--- config.mk ---
export PLATFORM = ihp-sg13g2
export DESIGN_NAME = adc_scan_ctrl
export DESIGN_NICKNAME = d
export VERILOG_FILES = /design/src/rtl/adc_pkg.sv /design/src/rtl/adc_ch_find.sv /design/src/rtl/adc_scan_ctrl.sv
export SDC_FILE = /design/constraint.sdc
export NUM_CORES = 1
export LEC_CHECK = 0
export BUFFER_PORTS_ARGS = -buffer_cell sg13g2_buf_1
export CORE_AREA = 20 20 113 125
export DETAILED_ROUTE_END_ITERATION = 12
export DIE_AREA = 0 0 133 145
export PLACE_DENSITY = 0.76
export SKIP_CTS_REPAIR_TIMING = 1
export SLEW_MARGIN = 40
export SYNTH_ARGS = -nofsm -noshare
export SYNTH_HDL_FRONTEND = slang
export SYNTH_SLANG_ARGS = --single-unit
--- constraint.sdc ---
create_clock -name i_clk -period 1.8 [get_ports i_clk]
set_clock_uncertainty 0.15 [all_clocks]
set_input_delay 0.09 -clock i_clk [delete_from_list [all_inputs] [get_ports i_clk]]
set_output_delay 0.09 -clock i_clk [all_outputs]
set_load 0.05 [all_outputs]
--- src/rtl/adc_pkg.sv ---
// Shared types and helpers for the ADC scan controller.
package adc_pkg;

   localparam int ADC_W = 10;

   typedef enum logic [1:0] {
      IDLE,
      SETTLE,
      SAMPLE,
      EMIT
   } state_t;

   // Divide an accumulated sum by 2^log2 (truncating) and keep the ADC-width result.
   // The sum is passed zero-extended to ADC_W+4 bits, the widest accumulator allowed.
   function automatic logic [ADC_W-1:0] avg_shift(input logic [ADC_W+3:0] sum, input int log2);
      logic [ADC_W+3:0] shifted;
      shifted = sum >> log2;
      return shifted[ADC_W-1:0];
   endfunction

endpackage

--- src/rtl/adc_ch_find.sv ---
// Combinational channel finder: next enabled channel above the current one,
// and the lowest enabled channel of the mask.
module adc_ch_find #(
   parameter int NUM_CH = 4,
   parameter int CH_W   = 2
) (
   input  logic [NUM_CH-1:0] i_mask,
   input  logic [CH_W-1:0]   i_cur,
   output logic [CH_W-1:0]   o_next_idx,
   output logic              o_next_found,
   output logic [CH_W-1:0]   o_low_idx
);

   // Scan from the top down so the last hit is the lowest qualifying index.
   always_comb begin
      o_next_idx   = '0;
      o_next_found = 1'b0;
      o_low_idx    = '0;
      for (int i = NUM_CH - 1; i >= 0; i--) begin
         if (i_mask[i]) begin
            o_low_idx = CH_W'(i);
            if (i > int'(i_cur)) begin
               o_next_idx   = CH_W'(i);
               o_next_found = 1'b1;
            end
         end
      end
   end

endmodule

--- src/rtl/adc_scan_ctrl.sv ---
// Multiplexed ADC scan sequencer: selects channels, drops conversions that
// straddle a mux change, averages good conversions and emits tagged results.
module adc_scan_ctrl
   import adc_pkg::*;
#(
   parameter int NUM_CH   = 4,
   parameter int CH_W     = 2,
   parameter int DISCARD  = 1,
   parameter int AVG_LOG2 = 2
) (
   input  logic              i_clk,
   input  logic              i_res,
   input  logic              i_start,
   input  logic              i_continuous,
   input  logic [NUM_CH-1:0] i_en_mask,
   input  logic [ADC_W-1:0]  i_adc_val,
   input  logic              i_adc_done,
   output logic [CH_W-1:0]   o_mux_sel,
   output logic              o_busy,
   output logic              o_smp_valid,
   output logic [CH_W-1:0]   o_smp_ch,
   output logic [ADC_W-1:0]  o_smp_val,
   input  logic              i_smp_ready,
   output logic              o_scan_done
);

   localparam int ACC_W = ADC_W + AVG_LOG2;
   localparam int CNT_W = 8;
   localparam logic [CNT_W-1:0] DISC_LAST = CNT_W'(DISCARD - 1);
   localparam logic [CNT_W-1:0] AVG_LAST  = CNT_W'((1 << AVG_LOG2) - 1);

   state_t              state_q, state_d;
   logic [NUM_CH-1:0]   mask_q, mask_d;
   logic [CH_W-1:0]     mux_sel_q, mux_sel_d;
   logic [CNT_W-1:0]    cnt_q, cnt_d;
   logic [ACC_W-1:0]    acc_q, acc_d;
   logic                smp_valid_q, smp_valid_d;
   logic [CH_W-1:0]     smp_ch_q, smp_ch_d;
   logic [ADC_W-1:0]    smp_val_q, smp_val_d;
   logic                scan_done_q, scan_done_d;
   logic [ACC_W-1:0]    sum;

   logic [CH_W-1:0]     next_idx;
   logic                next_found;
   logic [CH_W-1:0]     unused_latched_low;
   logic [CH_W-1:0]     new_low_idx;
   logic [CH_W-1:0]     unused_new_next_idx;
   logic                unused_new_next_found;

   // Walks the latched mask upward from the channel currently selected.
   adc_ch_find #(.NUM_CH(NUM_CH), .CH_W(CH_W)) u_find_next (
      .i_mask       (mask_q),
      .i_cur        (mux_sel_q),
      .o_next_idx   (next_idx),
      .o_next_found (next_found),
      .o_low_idx    (unused_latched_low)
   );

   // Finds the first channel of the live mask for a fresh start or a rescan.
   adc_ch_find #(.NUM_CH(NUM_CH), .CH_W(CH_W)) u_find_low (
      .i_mask       (i_en_mask),
      .i_cur        (mux_sel_q),
      .o_next_idx   (unused_new_next_idx),
      .o_next_found (unused_new_next_found),
      .o_low_idx    (new_low_idx)
   );

   // State register and all datapath flops; reset drops any partial sum or pending result.
   always_ff @(posedge i_clk) begin
      if (i_res) begin
         state_q     <= IDLE;
         mask_q      <= '0;
         mux_sel_q   <= '0;
         cnt_q       <= '0;
         acc_q       <= '0;
         smp_valid_q <= 1'b0;
         smp_ch_q    <= '0;
         smp_val_q   <= '0;
         scan_done_q <= 1'b0;
      end else begin
         state_q     <= state_d;
         mask_q      <= mask_d;
         mux_sel_q   <= mux_sel_d;
         cnt_q       <= cnt_d;
         acc_q       <= acc_d;
         smp_valid_q <= smp_valid_d;
         smp_ch_q    <= smp_ch_d;
         smp_val_q   <= smp_val_d;
         scan_done_q <= scan_done_d;
      end
   end

   // Next-state and datapath logic for the settle / sample / emit sequence.
   always_comb begin
      state_d     = state_q;
      mask_d      = mask_q;
      mux_sel_d   = mux_sel_q;
      cnt_d       = cnt_q;
      acc_d       = acc_q;
      smp_valid_d = smp_valid_q;
      smp_ch_d    = smp_ch_q;
      smp_val_d   = smp_val_q;
      scan_done_d = 1'b0;
      sum         = acc_q + ACC_W'(i_adc_val);

      case (state_q)
         IDLE: begin
            if (i_start && (|i_en_mask)) begin
               mask_d    = i_en_mask;
               mux_sel_d = new_low_idx;
               cnt_d     = '0;
               state_d   = SETTLE;
            end
         end

         SETTLE: begin
            if (i_adc_done) begin
               if (cnt_q == DISC_LAST) begin
                  cnt_d   = '0;
                  acc_d   = '0;
                  state_d = SAMPLE;
               end else begin
                  cnt_d = cnt_q + 1'b1;
               end
            end
         end

         SAMPLE: begin
            if (i_adc_done) begin
               if (cnt_q == AVG_LAST) begin
                  smp_val_d   = avg_shift((ADC_W + 4)'(sum), AVG_LOG2);
                  smp_ch_d    = mux_sel_q;
                  smp_valid_d = 1'b1;
                  cnt_d       = '0;
                  state_d     = EMIT;
               end else begin
                  acc_d = sum;
                  cnt_d = cnt_q + 1'b1;
               end
            end
         end

         EMIT: begin
            if (i_smp_ready) begin
               smp_valid_d = 1'b0;
               cnt_d       = '0;
               acc_d       = '0;
               if (next_found) begin
                  mux_sel_d = next_idx;
                  state_d   = SETTLE;
               end else begin
                  scan_done_d = 1'b1;
                  if (i_continuous) begin
                     mask_d = i_en_mask;
                     if (|i_en_mask) begin
                        mux_sel_d = new_low_idx;
                        state_d   = (new_low_idx == mux_sel_q) ? SAMPLE : SETTLE;
                     end else begin
                        state_d = IDLE;
                     end
                  end else begin
                     state_d = IDLE;
                  end
               end
            end
         end

         default: state_d = IDLE;
      endcase
   end

   assign o_mux_sel   = mux_sel_q;
   assign o_busy      = (state_q != IDLE);
   assign o_smp_valid = smp_valid_q;
   assign o_smp_ch    = smp_ch_q;
   assign o_smp_val   = smp_val_q;
   assign o_scan_done = scan_done_q;

endmodule

==> results of run 1 <==
[Yosys cell counts]
master    count
a221oi_1      5
xnor2_1      10
nor2_1       37
nand2_1      44
inv_1        18
tiehi         1
nand2_2       1
dfrbpq_1     41
nand4_1       1
nor3_2        3
nor2_2        1
nor3_1       14
buf_1        12
and3_1        2
nor2b_1      12
nand3_1       9
or3_1         1
a21o_1        7
mux2_1        2
a22oi_1      14
nor4_1        4
mux2_2        1
nand3b_1      3
o21ai_1      32
a21oi_1      46
xor2_1        9
or2_1         6
and2_1       11
and4_1        1
nand2b_1      4
[tightest hold or removal path: cells and delay by family]
kind          cells  cell delay [ns]
mux               1             0.12
buf+inv           1             0.08
simple gates      1             0.07
[registers in the layout, indices dropped and copies added (netlist names)]
name         flops
o_smp_valid      1
o_mux_sel        2
cnt_q            8
o_scan_done      1
acc_q           12
mask_q           3
o_smp_val       10
o_smp_ch         2
state_q          2
[power breakdown]
part,total (mW),internal [mW],switching [mW]
clock,0.422,0.196,0.226
combinational,0.558,0.197,0.361
sequential,1.33,1.30,0.0317
total,2.31,1.69,0.619
[kinds of logic after synthesis]
kind of cell | share of synthesized area, %
compound gates | 21.0
mux | 1.16
simple gates | 27.0
buf+inv | 3.80
xor+xnor | 5.67
flops | 41.3
other cells | 0.149
[metrics by stage]
stage	instances	power, mW
after floorplan	392	1.73
after global placement	441	1.86
after detailed placement	441	1.88
after CTS	457	2.30
after global routing	468	2.42
final	468	2.31
[routing by layer]
metal / vias to the layer above / track usage [%] / share of wire (%)
Metal1: 1442 / - / -
Metal2: 1158 / 17.4 / 55
Metal3: 50 / 9.70 / 41
Metal4: 0 / 0 / 3.4
Metal5: - / 0 / 0
[worst max path at each step]
stage	from	endpoint	slack [ns]	depth (start not counted)
after floorplan	acc_q[2]$_SDFFE_PP0P_	acc_q[9]$_SDFFE_PP0P_	0.12	10
after global placement	i_adc_val[1]	o_smp_val[8]$_SDFFE_PP0P_	0.05	11
after detailed placement	i_adc_val[1]	acc_q[9]$_SDFFE_PP0P_	-0.04	11
after CTS	acc_q[1]$_SDFFE_PP0P_	acc_q[9]$_SDFFE_PP0P_	-0.04	10
after global routing	acc_q[2]$_SDFFE_PP0P_	acc_q[9]$_SDFFE_PP0P_	-0.15	12
final	acc_q[1]$_SDFFE_PP0P_	acc_q[9]$_SDFFE_PP0P_	-0.01	12
[final cells by class]
| cell class | count | area (um^2) |
|---|---|---|
| clock buffers | 9 | 131 |
| clock inverters | 7 | 38.1 |
| repair buffers | 72 | 562 |
| multi-input cells | 280 | 2700 |
| inverters | 18 | 99.8 |
| flip-flops and latches | 41 | 2010 |
| fillers | 529 | 3620 |
| tie cells | 41 | 298 |
==> out/qor.csv, run 1 <==
stage,metric,value,unit
cells_and_area,layout-drive-gt1-share,6.20,%
yosys,synth.area.top_cells,"dfrbpq_1 (41%), a21oi_1 (8.6%), nand2_1 (6.6%)",
route,dr_wl_metal4,320,um
setup_path,r2r_slack,-0.01,ns
setup_path,cp.arrival,1.78,ns
placed_design,post_dp_cell_area,5520,um^2
route,wl_metal3,3.85,mm
clocking,h-tree-depth,3,
clocking,clock_latency,0.23,ns
placed_design,port-buffer-count,36,
setup_path,max_stage_delay,0.21,ns
flow_run,maxCapViolCount,0,
clocking,clock_sinks,41,
floorplanning,std_cell_rows,27,
worst_hold_path,hold_path_depth,3,
route,vias,2650,
pwr,power.density,395,nW/um^2
sta,setup_viol,1,
grt,antenna_found_initial,0,
yosys,synthCells,352,
clocking,clk_pin_slew,0.05,ns
sta,hold_viol_final,0,
sta,worst-slew-pin-transition,0.265,ns
run_status,violations,negative setup slack,
grt,grt_max_degree,9,
placed_design,dp_hpwl,7.22,mm
pwr,ir_worst_vdd,4.06,mV
route,ant_nets,0,
cells_and_area,layout_commonest_cell,buf_1,
sta,relSlewSlack,89.4,%
cells_and_area,nNetsFinal,483,
cells_and_area,fin_area,5840,um^2
worst_hold_path,min-delay-start,i_en_mask[3],
setup_path,worstPathMaxFanout,4,
route,drt_iter0_drc,202,
setup_path,critPathBufInv,2,
setup_path,crit_path_end_kind,flop,
sta,fin_setup_tns,-0.0107,ns
route,dr.pass1.iters,4,
setup_path,reg2reg_from,acc_q[1]$_SDFFE_PP0P_,
grt,grt_pass1_wl,14.5,mm
sta,finalCritPeriodShare,101,%
yosys,synth-seq-cells,41,
placed_design,post-place-ws,-0.0396,ns
setup_path,crit_chain,nor2_2 > o21ai_1 > a221oi_1 > o21ai_1 > buf_2 > a22oi_1 > nor3_2 > nor2_2 > xnor2_1 > buf_1 > nor4_2 > or3_1,
route,drc,0,
sta,fin_crit,1.81,ns
yosys,synth_top_area_share,41.3,%
run_status,status,"finished, violations left",
floorplanning,n_tap_cell,0,
grt,grt_pass1_vias,2487,
floorplanning,core-area,9450,um^2
floorplanning,die_area,19300,um^2
floorplanning,ios,37,
placed_design,gp_congestion,0.485,
route,wl_per_cell,19.9,um
sta,rsz0062_at_grt,yes,
clocking,cts_inserted_buffers,9,
setup_path,worstSetupStartpointType,flop,
grt,grt_util_all_layers,6.54,%
setup_path,path_delay_family,compound AO/OA/AOI/OAI gates,
grt,grt.overflow.total,0,
sta,timing.fmax,552,MHz
floorplanning,start_util,51.5,%
cells_and_area,antenna_cells,0,
route,drt-vias-per-instance,5.66,
yosys,avgSynthCellArea,13.8,um^2
cells_and_area,most-common-layout-cells,"buf_1 (62), a21oi_1 (45), nand2_1 (44), tiehi (41), dfrbpq_1 (39)",
yosys,yosys.area.top_type,dfrbpq_1,
setup_path,ff2ff_path_depth,12,
cells_and_area,area_delta_synth_final,19.9,%
clocking,clk_path_buf_depth,2,
cells_and_area,fin_util,61.7,%
sta,slew_violations,0,
route,wirelength,9.32,mm
setup_path,path_class,flop to flop,
yosys,synth-seq-area-share,41.3,%
yosys,synth_warnings,1,
sta,whs,0.0176,ns
setup_path,critPathSlowestCell,dfrbpq_2,
yosys,syn_area,4870,um^2
sta,drv_fanout,0,
floorplanning,die_h,145,um
sta,timing.final.ws_setup,-0.0107,ns
worst_hold_path,hold-path-endpoint,mask_q[3]$_SDFFE_PP0P_,
yosys,ys_types,30,
setup_path,required,1.77,ns
floorplanning,die_x,133,um
clocking,cts_tree,built,
setup_path,r2r-end,acc_q[9]$_SDFFE_PP0P_,
route,metal2Wirelength,5.16,mm
clocking,cts-root-buf,buf_4,
pwr,leakage,246,nW
worst_hold_path,holdCritPathClass,primary input to flop,
(Power assumes the default switching activity.)
==> inputs of run 2 (changes only) <==
--- a/config.mk
+++ b/config.mk
@@ -5,11 +5,12 @@
 export SDC_FILE = /design/constraint.sdc
 export NUM_CORES = 1
 export LEC_CHECK = 0
+export ABC_CLOCK_PERIOD_IN_PS = 2150
 export BUFFER_PORTS_ARGS = -buffer_cell sg13g2_buf_1
-export CORE_AREA = 20 20 113 125
+export CORE_AREA = 20 20 107 119
 export DETAILED_ROUTE_END_ITERATION = 12
-export DIE_AREA = 0 0 133 145
-export PLACE_DENSITY = 0.76
+export DIE_AREA = 0 0 127 139
+export PLACE_DENSITY = 0.82
 export SKIP_CTS_REPAIR_TIMING = 1
 export SLEW_MARGIN = 40
 export SYNTH_ARGS = -nofsm -noshare
==> constraint.sdc (replaced) <==
create_clock -name i_clk -period 2.15 [get_ports i_clk]
set_clock_uncertainty 0.15 [all_clocks]
set_input_delay 0.1075 -clock i_clk [delete_from_list [all_inputs] [get_ports i_clk]]
set_output_delay 0.1075 -clock i_clk [all_outputs]
set_load 0.05 [all_outputs]
==> run 2 against run 1 <==
  * The flow now finishes without violations
  * Combinational power decreased by 20%
  * Sequential share of layout area grew 1.0 points
  * Worst hold slack got worse by 0.012 ns
  * Sequential power decreased by 17%
  * Non-clock buffer count decreased by 17
  * Maximum frequency decreased by 6.1%
  * Cell area is 3.1% lower
  * Via count is 0.68% higher
  * Power fell by 17%
  * Critical endpoint unchanged
==> out/qor.csv, run 2 (synthesis results as in run 1) <==
stage,metric,value,unit,change
setup_path,critPathSlowestCell,dfrbpq_1,,was dfrbpq_2
setup_path,r2r_slack,0.22,ns,was -0.01 ns
sta,timing.fmax,519,MHz,was 552 MHz
clocking,clk_path_buf_depth,2,,unchanged
clocking,cts-root-buf,buf_4,,unchanged
floorplanning,std_cell_rows,25,,was 27
cells_and_area,fill_cells,433,,was 529
sta,hold_viol_final,0,,unchanged
clocking,cts_inserted_buffers,9,,unchanged
cells_and_area,fin_util,69.3,%,was 61.7%
clocking,h-tree-depth,3,,unchanged
setup_path,ff2ff_path_depth,10,,was 12
setup_path,path_class,flop to flop,,unchanged
sta,relSlewSlack,87.4,%,was 89.4%
route,drc,0,,unchanged
setup_path,required,2.12,ns,was 1.77 ns
cells_and_area,layout_commonest_cell,buf_1,,unchanged
floorplanning,die_x,127,um,was 133 um
cells_and_area,largest_reg_flops,12,,unchanged
sta,fin_crit,1.93,ns,was 1.81 ns
clocking,clk_pin_slew,0.05,ns,about the same
pwr,ir_worst_vdd,2.65,mV,was 4.06 mV
sta,drv_fanout,0,,unchanged
grt,antenna_found_initial,0,,unchanged
grt,grt_pass1_wl,15.0,mm,was 14.5 mm
route,drt-vias-per-instance,5.92,,was 5.66
grt,grt_pass1_vias,2525,,"was 2,487"
setup_path,worstPathMaxFanout,6,,was 4
clocking,clock_latency,0.23,ns,about the same
route,wirelength,9.34,mm,was 9.32 mm
setup_path,cp.arrival,1.90,ns,was 1.78 ns
placed_design,port-buffer-count,36,,unchanged
cells_and_area,top_register,acc_q,,unchanged
clocking,clock_sinks,41,,unchanged
worst_hold_path,min-delay-start,i_en_mask[2],,was i_en_mask[3]
setup_path,crit_chain,nor2_1 > o21ai_1 > a221oi_1 > o21ai_1 > a22oi_1 > nor3_2 > nor2_2 > xnor2_1 > and4_1 > or3_1,,was nor2_2 > o21ai_1 > a221oi_1 > o21ai_1 > buf_2 > a22oi_1 > nor3_2 > nor2_2 > xnor2_1 > buf_1 > nor4_2 > or3_1
cells_and_area,multi_input_area,2670,um^2,was 2700 um^2
cells_and_area,most-common-layout-cells,"buf_1 (53), a21oi_1 (46), nand2_1 (44), dfrbpq_1 (41), tiehi (41)",,"was buf_1 (62), a21oi_1 (45), nand2_1 (44), tiehi (41), dfrbpq_1 (39)"
flow_run,maxCapViolCount,0,,unchanged
cells_and_area,area_delta_synth_final,16.2,%,was 19.9%
floorplanning,die_h,139,um,was 145 um
route,dr.pass1.iters,4,,unchanged
setup_path,cp_common_cell,o21ai_1,,
pwr,leakage,174,nW,was 246 nW
placed_design,dp_hpwl,7.37,mm,was 7.22 mm
grt,grt.overflow.total,0,,unchanged
worst_hold_path,hold_path_depth,5,,was 3
sta,setup_viol,0,,was 1
floorplanning,start_util,59.6,%,was 51.5%
setup_path,worstSetupStartpointType,flop,,unchanged
route,ant_nets,0,,unchanged
cells_and_area,nNetsFinal,466,,was 483
cells_and_area,seq_area,2010,um^2,about the same
grt,grt_util_all_layers,7.47,%,was 6.54%
sta,finalCritPeriodShare,89.7,%,was 101%
pwr,total_power,1.91,mW,was 2.31 mW
worst_hold_path,holdCritPathClass,primary input to flop,,unchanged
sta,rsz0062_at_grt,no,,was yes
route,vias,2668,,"was 2,650"
setup_path,cp.depth,10,,was 12
setup_path,path_delay_family,compound AO/OA/AOI/OAI gates,,unchanged
floorplanning,core-area,8160,um^2,was 9450 um^2
setup_path,reg2reg_from,acc_q[1]$_SDFFE_PP0P_,,unchanged
placed_design,post_dp_cell_area,5450,um^2,was 5520 um^2
sta,whs,0.00579,ns,was 0.0176 ns
cells_and_area,antenna_cells,0,,unchanged
sta,slew_violations,0,,unchanged
route,wl_per_cell,20.7,um,was 19.9 um
setup_path,startpoint,acc_q[1]$_SDFFE_PP0P_,,unchanged
run_status,status,finished clean,,"was finished, violations left"
sta,worst-slew-pin-transition,0.315,ns,was 0.265 ns
sta,fin_setup_tns,0,ns,was -0.0107 ns
cells_and_area,layout-drive-gt1-share,3.33,%,was 6.20%
cells_and_area,fin_area,5660,um^2,was 5840 um^2
pwr,power.density,338,nW/um^2,was 395 nW/um^2
floorplanning,n_tap_cell,0,,unchanged
setup_path,crit_path_end_kind,flop,,unchanged
setup_path,critPathBufInv,0,,was 2
floorplanning,die_area,17700,um^2,"was 19,300 um^2"
floorplanning,ios,37,,unchanged
clocking,cts_tree,built,,unchanged
placed_design,gp_congestion,0.484,,was 0.485
grt,grt_max_degree,9,,unchanged
setup_path,max_stage_delay,0.24,ns,was 0.21 ns
route,drt_iter0_drc,236,,was 202
[run 2: per-layer routing]
metal	global-route usage [%]	wire [um]	share of wire [%]	up-vias
Metal3	10.1	3560	38	87
Metal5	0	12	0.13	-
Metal1	-	-	-	1398
Metal4	0	514	5.5	2
Metal2	21.0	5260	56	1181
[run 2: worst paths after layout]
kind                              endpoint
hold / removal      mask_q[2]$_SDFFE_PP0P_
setup / recovery     acc_q[9]$_SDFFE_PP0P_
hold reg to reg   o_smp_ch[0]$_SDFFE_PP0P_
setup reg to reg     acc_q[9]$_SDFFE_PP0P_
[run 2: worst min-delay path: stages]
cell,delay [ns]
buf_1,0.06
inv_1,0.06
nor2_1,0.05
a21oi_1,0.05
nor2_1,0.03
[run 2: metrics by stage]
stage,setup WS [ns],std cells
after floorplan,0.466,392
after global placement,0.347,433
after detailed placement,0.250,433
after CTS,0.238,449
after global routing,0.0431,451
final,0.222,451
[run 2: final cells by class]
| type | instances | area share [%] |
|---|---|---|
| Clock buffer | 9 | 2.31 |
| Clock inverter | 7 | 0.674 |
| Inverter | 18 | 1.73 |
| Multi-Input combinational cell | 280 | 47.1 |
| Sequential cell | 41 | 35.5 |
| Tie cell | 41 | 5.26 |
| Timing Repair Buffer | 55 | 7.38 |
[run 2: report_power, final]
part	internal, mW	total [mW]	switching (mW)
clock network	0.164	0.355	0.191
logic	0.152	0.446	0.294
registers	1.08	1.11	0.0251
total	1.40	1.91	0.510
==> inputs of run 3 (changes only) <==
--- a/config.mk
+++ b/config.mk
@@ -11,6 +11,7 @@
 export DETAILED_ROUTE_END_ITERATION = 12
 export DIE_AREA = 0 0 127 139
 export PLACE_DENSITY = 0.82
+export REMOVE_ABC_BUFFERS = 1
 export SKIP_CTS_REPAIR_TIMING = 1
 export SLEW_MARGIN = 40
 export SYNTH_ARGS = -nofsm -noshare
==> run 3 against run 2 <==
  * Flip-flop and latch count unchanged
  * Cell area increased by 0.16%
  * Worst hold slack improved by 0.012 ns
  * Worst setup slack improved by 0.012 ns
  * Combinational power about the same
  * Register-to-register slack about the same
  * Maximum frequency increased by 0.62%
  * First-iteration DRC count decreased by 23%
  * Sequential share of layout area decreased by 0.057 points
  * Critical path type unchanged
  * Critical endpoint unchanged
  * Largest cell class unchanged
==> out/qor.csv, run 3 (synthesis results as in run 1) <==
stage,metric,value,unit,change
run_status,status,finished clean,,unchanged
cells_and_area,antenna_cells,0,,unchanged
setup_path,crit_chain,nor2_1 > o21ai_1 > a221oi_1 > o21ai_1 > a22oi_1 > nor3_2 > nor2_2 > xnor2_1 > and4_1 > or3_1,,unchanged
cells_and_area,fin_util,69.4,%,was 69.3%
cells_and_area,top_register,acc_q,,unchanged
cells_and_area,largest_reg_flops,12,,unchanged
clocking,cts_tree,built,,unchanged
floorplanning,die_area,17700,um^2,unchanged
cells_and_area,most-common-layout-cells,"buf_1 (53), a21oi_1 (46), nand2_1 (44), dfrbpq_1 (41), tiehi (41)",,unchanged
cells_and_area,layout-drive-gt1-share,3.54,%,was 3.33%
placed_design,dp_hpwl,7.14,mm,was 7.37 mm
setup_path,worstSetupStartpointType,flop,,unchanged
placed_design,port-buffer-count,36,,unchanged
route,highest_layer,Metal4,,was Metal5
pwr,pwr-share-clk,18.1,%,was 18.6%
route,dr.pass1.iters,4,,unchanged
clocking,clock_latency,0.23,ns,about the same
sta,whs,0.0177,ns,was 0.00579 ns
floorplanning,n_tap_cell,0,,unchanged
grt,grt_pass1_vias,2576,,"was 2,525"
placed_design,post-place-ws,0.269,ns,was 0.250 ns
clocking,cts-root-buf,buf_4,,unchanged
setup_path,path_class,flop to flop,,unchanged
sta,fin_setup_tns,0,ns,unchanged
pwr,leakage,174,nW,about the same
route,wl_metal3,3.79,mm,was 3.56 mm
route,drt_iter0_drc,182,,was 236
grt,grt.overflow.total,0,,unchanged
route,wl_per_cell,20.1,um,was 20.7 um
pwr,power.internal,1.40,mW,about the same
sta,finalCritPeriodShare,89.1,%,was 89.7%
floorplanning,core-area,8160,um^2,unchanged
flow_run,maxCapViolCount,0,,unchanged
clocking,clk_path_buf_depth,2,,unchanged
setup_path,crit_path_end_kind,flop,,unchanged
setup_path,critPathSlowestCell,dfrbpq_1,,unchanged
sta,fin_crit,1.92,ns,was 1.93 ns
route,metal2Wirelength,4.99,mm,was 5.26 mm
route,vias,2615,,"was 2,668"
setup_path,cp.arrival,1.88,ns,was 1.90 ns
route,wirelength,9.07,mm,was 9.34 mm
cells_and_area,area_delta_synth_final,16.4,%,was 16.2%
floorplanning,start_util,59.6,%,unchanged
route,drc,0,,unchanged
floorplanning,std_cell_rows,25,,unchanged
floorplanning,die_h,139,um,unchanged
sta,relSlewSlack,84.9,%,was 87.4%
sta,setup_viol,0,,unchanged
placed_design,gp_congestion,0.491,,was 0.484
clocking,h-tree-depth,3,,unchanged
clocking,clock_sinks,41,,unchanged
pwr,total_power,1.90,mW,was 1.91 mW
clocking,clk_pin_slew,0.05,ns,about the same
sta,drv_fanout,0,,unchanged
pwr,p_comb_share,23.5,%,was 23.3%
setup_path,worstPathMaxFanout,6,,unchanged
grt,grt_util_all_layers,7.25,%,was 7.47%
cells_and_area,nNetsFinal,467,,was 466
setup_path,path_delay_family,compound AO/OA/AOI/OAI gates,,unchanged
pwr,power.density,335,nW/um^2,was 338 nW/um^2
sta,slew_violations,0,,unchanged
pwr,swShare,26.3,%,was 26.7%
setup_path,max_stage_delay,0.23,ns,was 0.24 ns
sta,timing.fmax,522,MHz,was 519 MHz
pwr,switching_power,0.500,mW,was 0.510 mW
pwr,power_frac_seq,58.4,%,was 58.1%
sta,hold_viol_final,0,,unchanged
grt,grt_pass1_wl,14.8,mm,was 15.0 mm
sta,timing.final.ws_setup,0.234,ns,was 0.222 ns
sta,rsz0062_at_grt,no,,unchanged
setup_path,required,2.11,ns,was 2.12 ns
grt,grt_max_degree,9,,unchanged
setup_path,critPathBufInv,0,,unchanged
route,drt-vias-per-instance,5.79,,was 5.92
floorplanning,ios,37,,unchanged
route,ant_nets,0,,unchanged
setup_path,cp_common_cell,o21ai_1,,unchanged
worst_hold_path,holdCritPathClass,primary input to flop,,unchanged
clocking,cts_inserted_buffers,9,,unchanged
route,dr_wl_metal4,293,um,was 514 um
pwr,ir_worst_vdd,1.89,mV,was 2.65 mV
sta,worst-slew-pin-transition,0.378,ns,was 0.315 ns
grt,antenna_found_initial,0,,unchanged
cells_and_area,layout_commonest_cell,buf_1,,unchanged
floorplanning,die_x,127,um,unchanged
[run 3: cell types whose count changed in the layout (fill, tap and decap cells not counted)]
cell / before / now
buf_2: 0 / 1
[run 3: cell type report]
type | instances | area (um^2)
clock buffers | 9 | 131
clock inverters | 7 | 38.1
fillers | 439 | 2500
inverters | 18 | 98.0
multi-input cells | 280 | 2670
flip-flops and latches | 41 | 2010
tie cells | 41 | 298
repair buffers | 56 | 426
[run 3: tightest hold or removal path: cells and delay by family]
family                 cells  cell delay [ns]
AO/OA/AOI/OAI              1             0.04
AND/OR/NAND/NOR            2             0.08
buffers and inverters      2             0.12
[run 3: final timing paths]
check,start,to,slack [ns],cells past startpoint
hold reg to reg,o_smp_val[9]$_SDFFE_PP0P_,o_smp_val[9]$_SDFFE_PP0P_,0.15,2
setup reg to reg,acc_q[1]$_SDFFE_PP0P_,acc_q[9]$_SDFFE_PP0P_,0.23,10
hold / removal,i_en_mask[2],mask_q[2]$_SDFFE_PP0P_,0.02,5
setup / recovery,acc_q[1]$_SDFFE_PP0P_,acc_q[9]$_SDFFE_PP0P_,0.23,10
[run 3: routing by layer]
layer   vias to the layer above  track usage, %
Metal1                     1405               -
Metal2                     1156            19.2
Metal3                       54            10.8
Metal4                        0               0
Metal5                        -               0
[run 3: power groups by stage]
stage	Sequential [mW]	Clock (mW)	Combinational (mW)
global route	1.11	0.384	0.498
global placement	1.12	0	0.429
detailed placement	1.12	0	0.439
finish	1.11	0.345	0.446
CTS	1.11	0.357	0.442
floorplan	1.14	0	0.298
[run 3: metrics by stage]
stage | instances | cell area [um^2]
2_1_floorplan | 380 | 5070
3_3_place_gp | 434 | 5460
3_5_place_dp | 434 | 5460
4_1_cts | 450 | 5630
5_1_grt | 452 | 5660
6_report | 452 | 5660
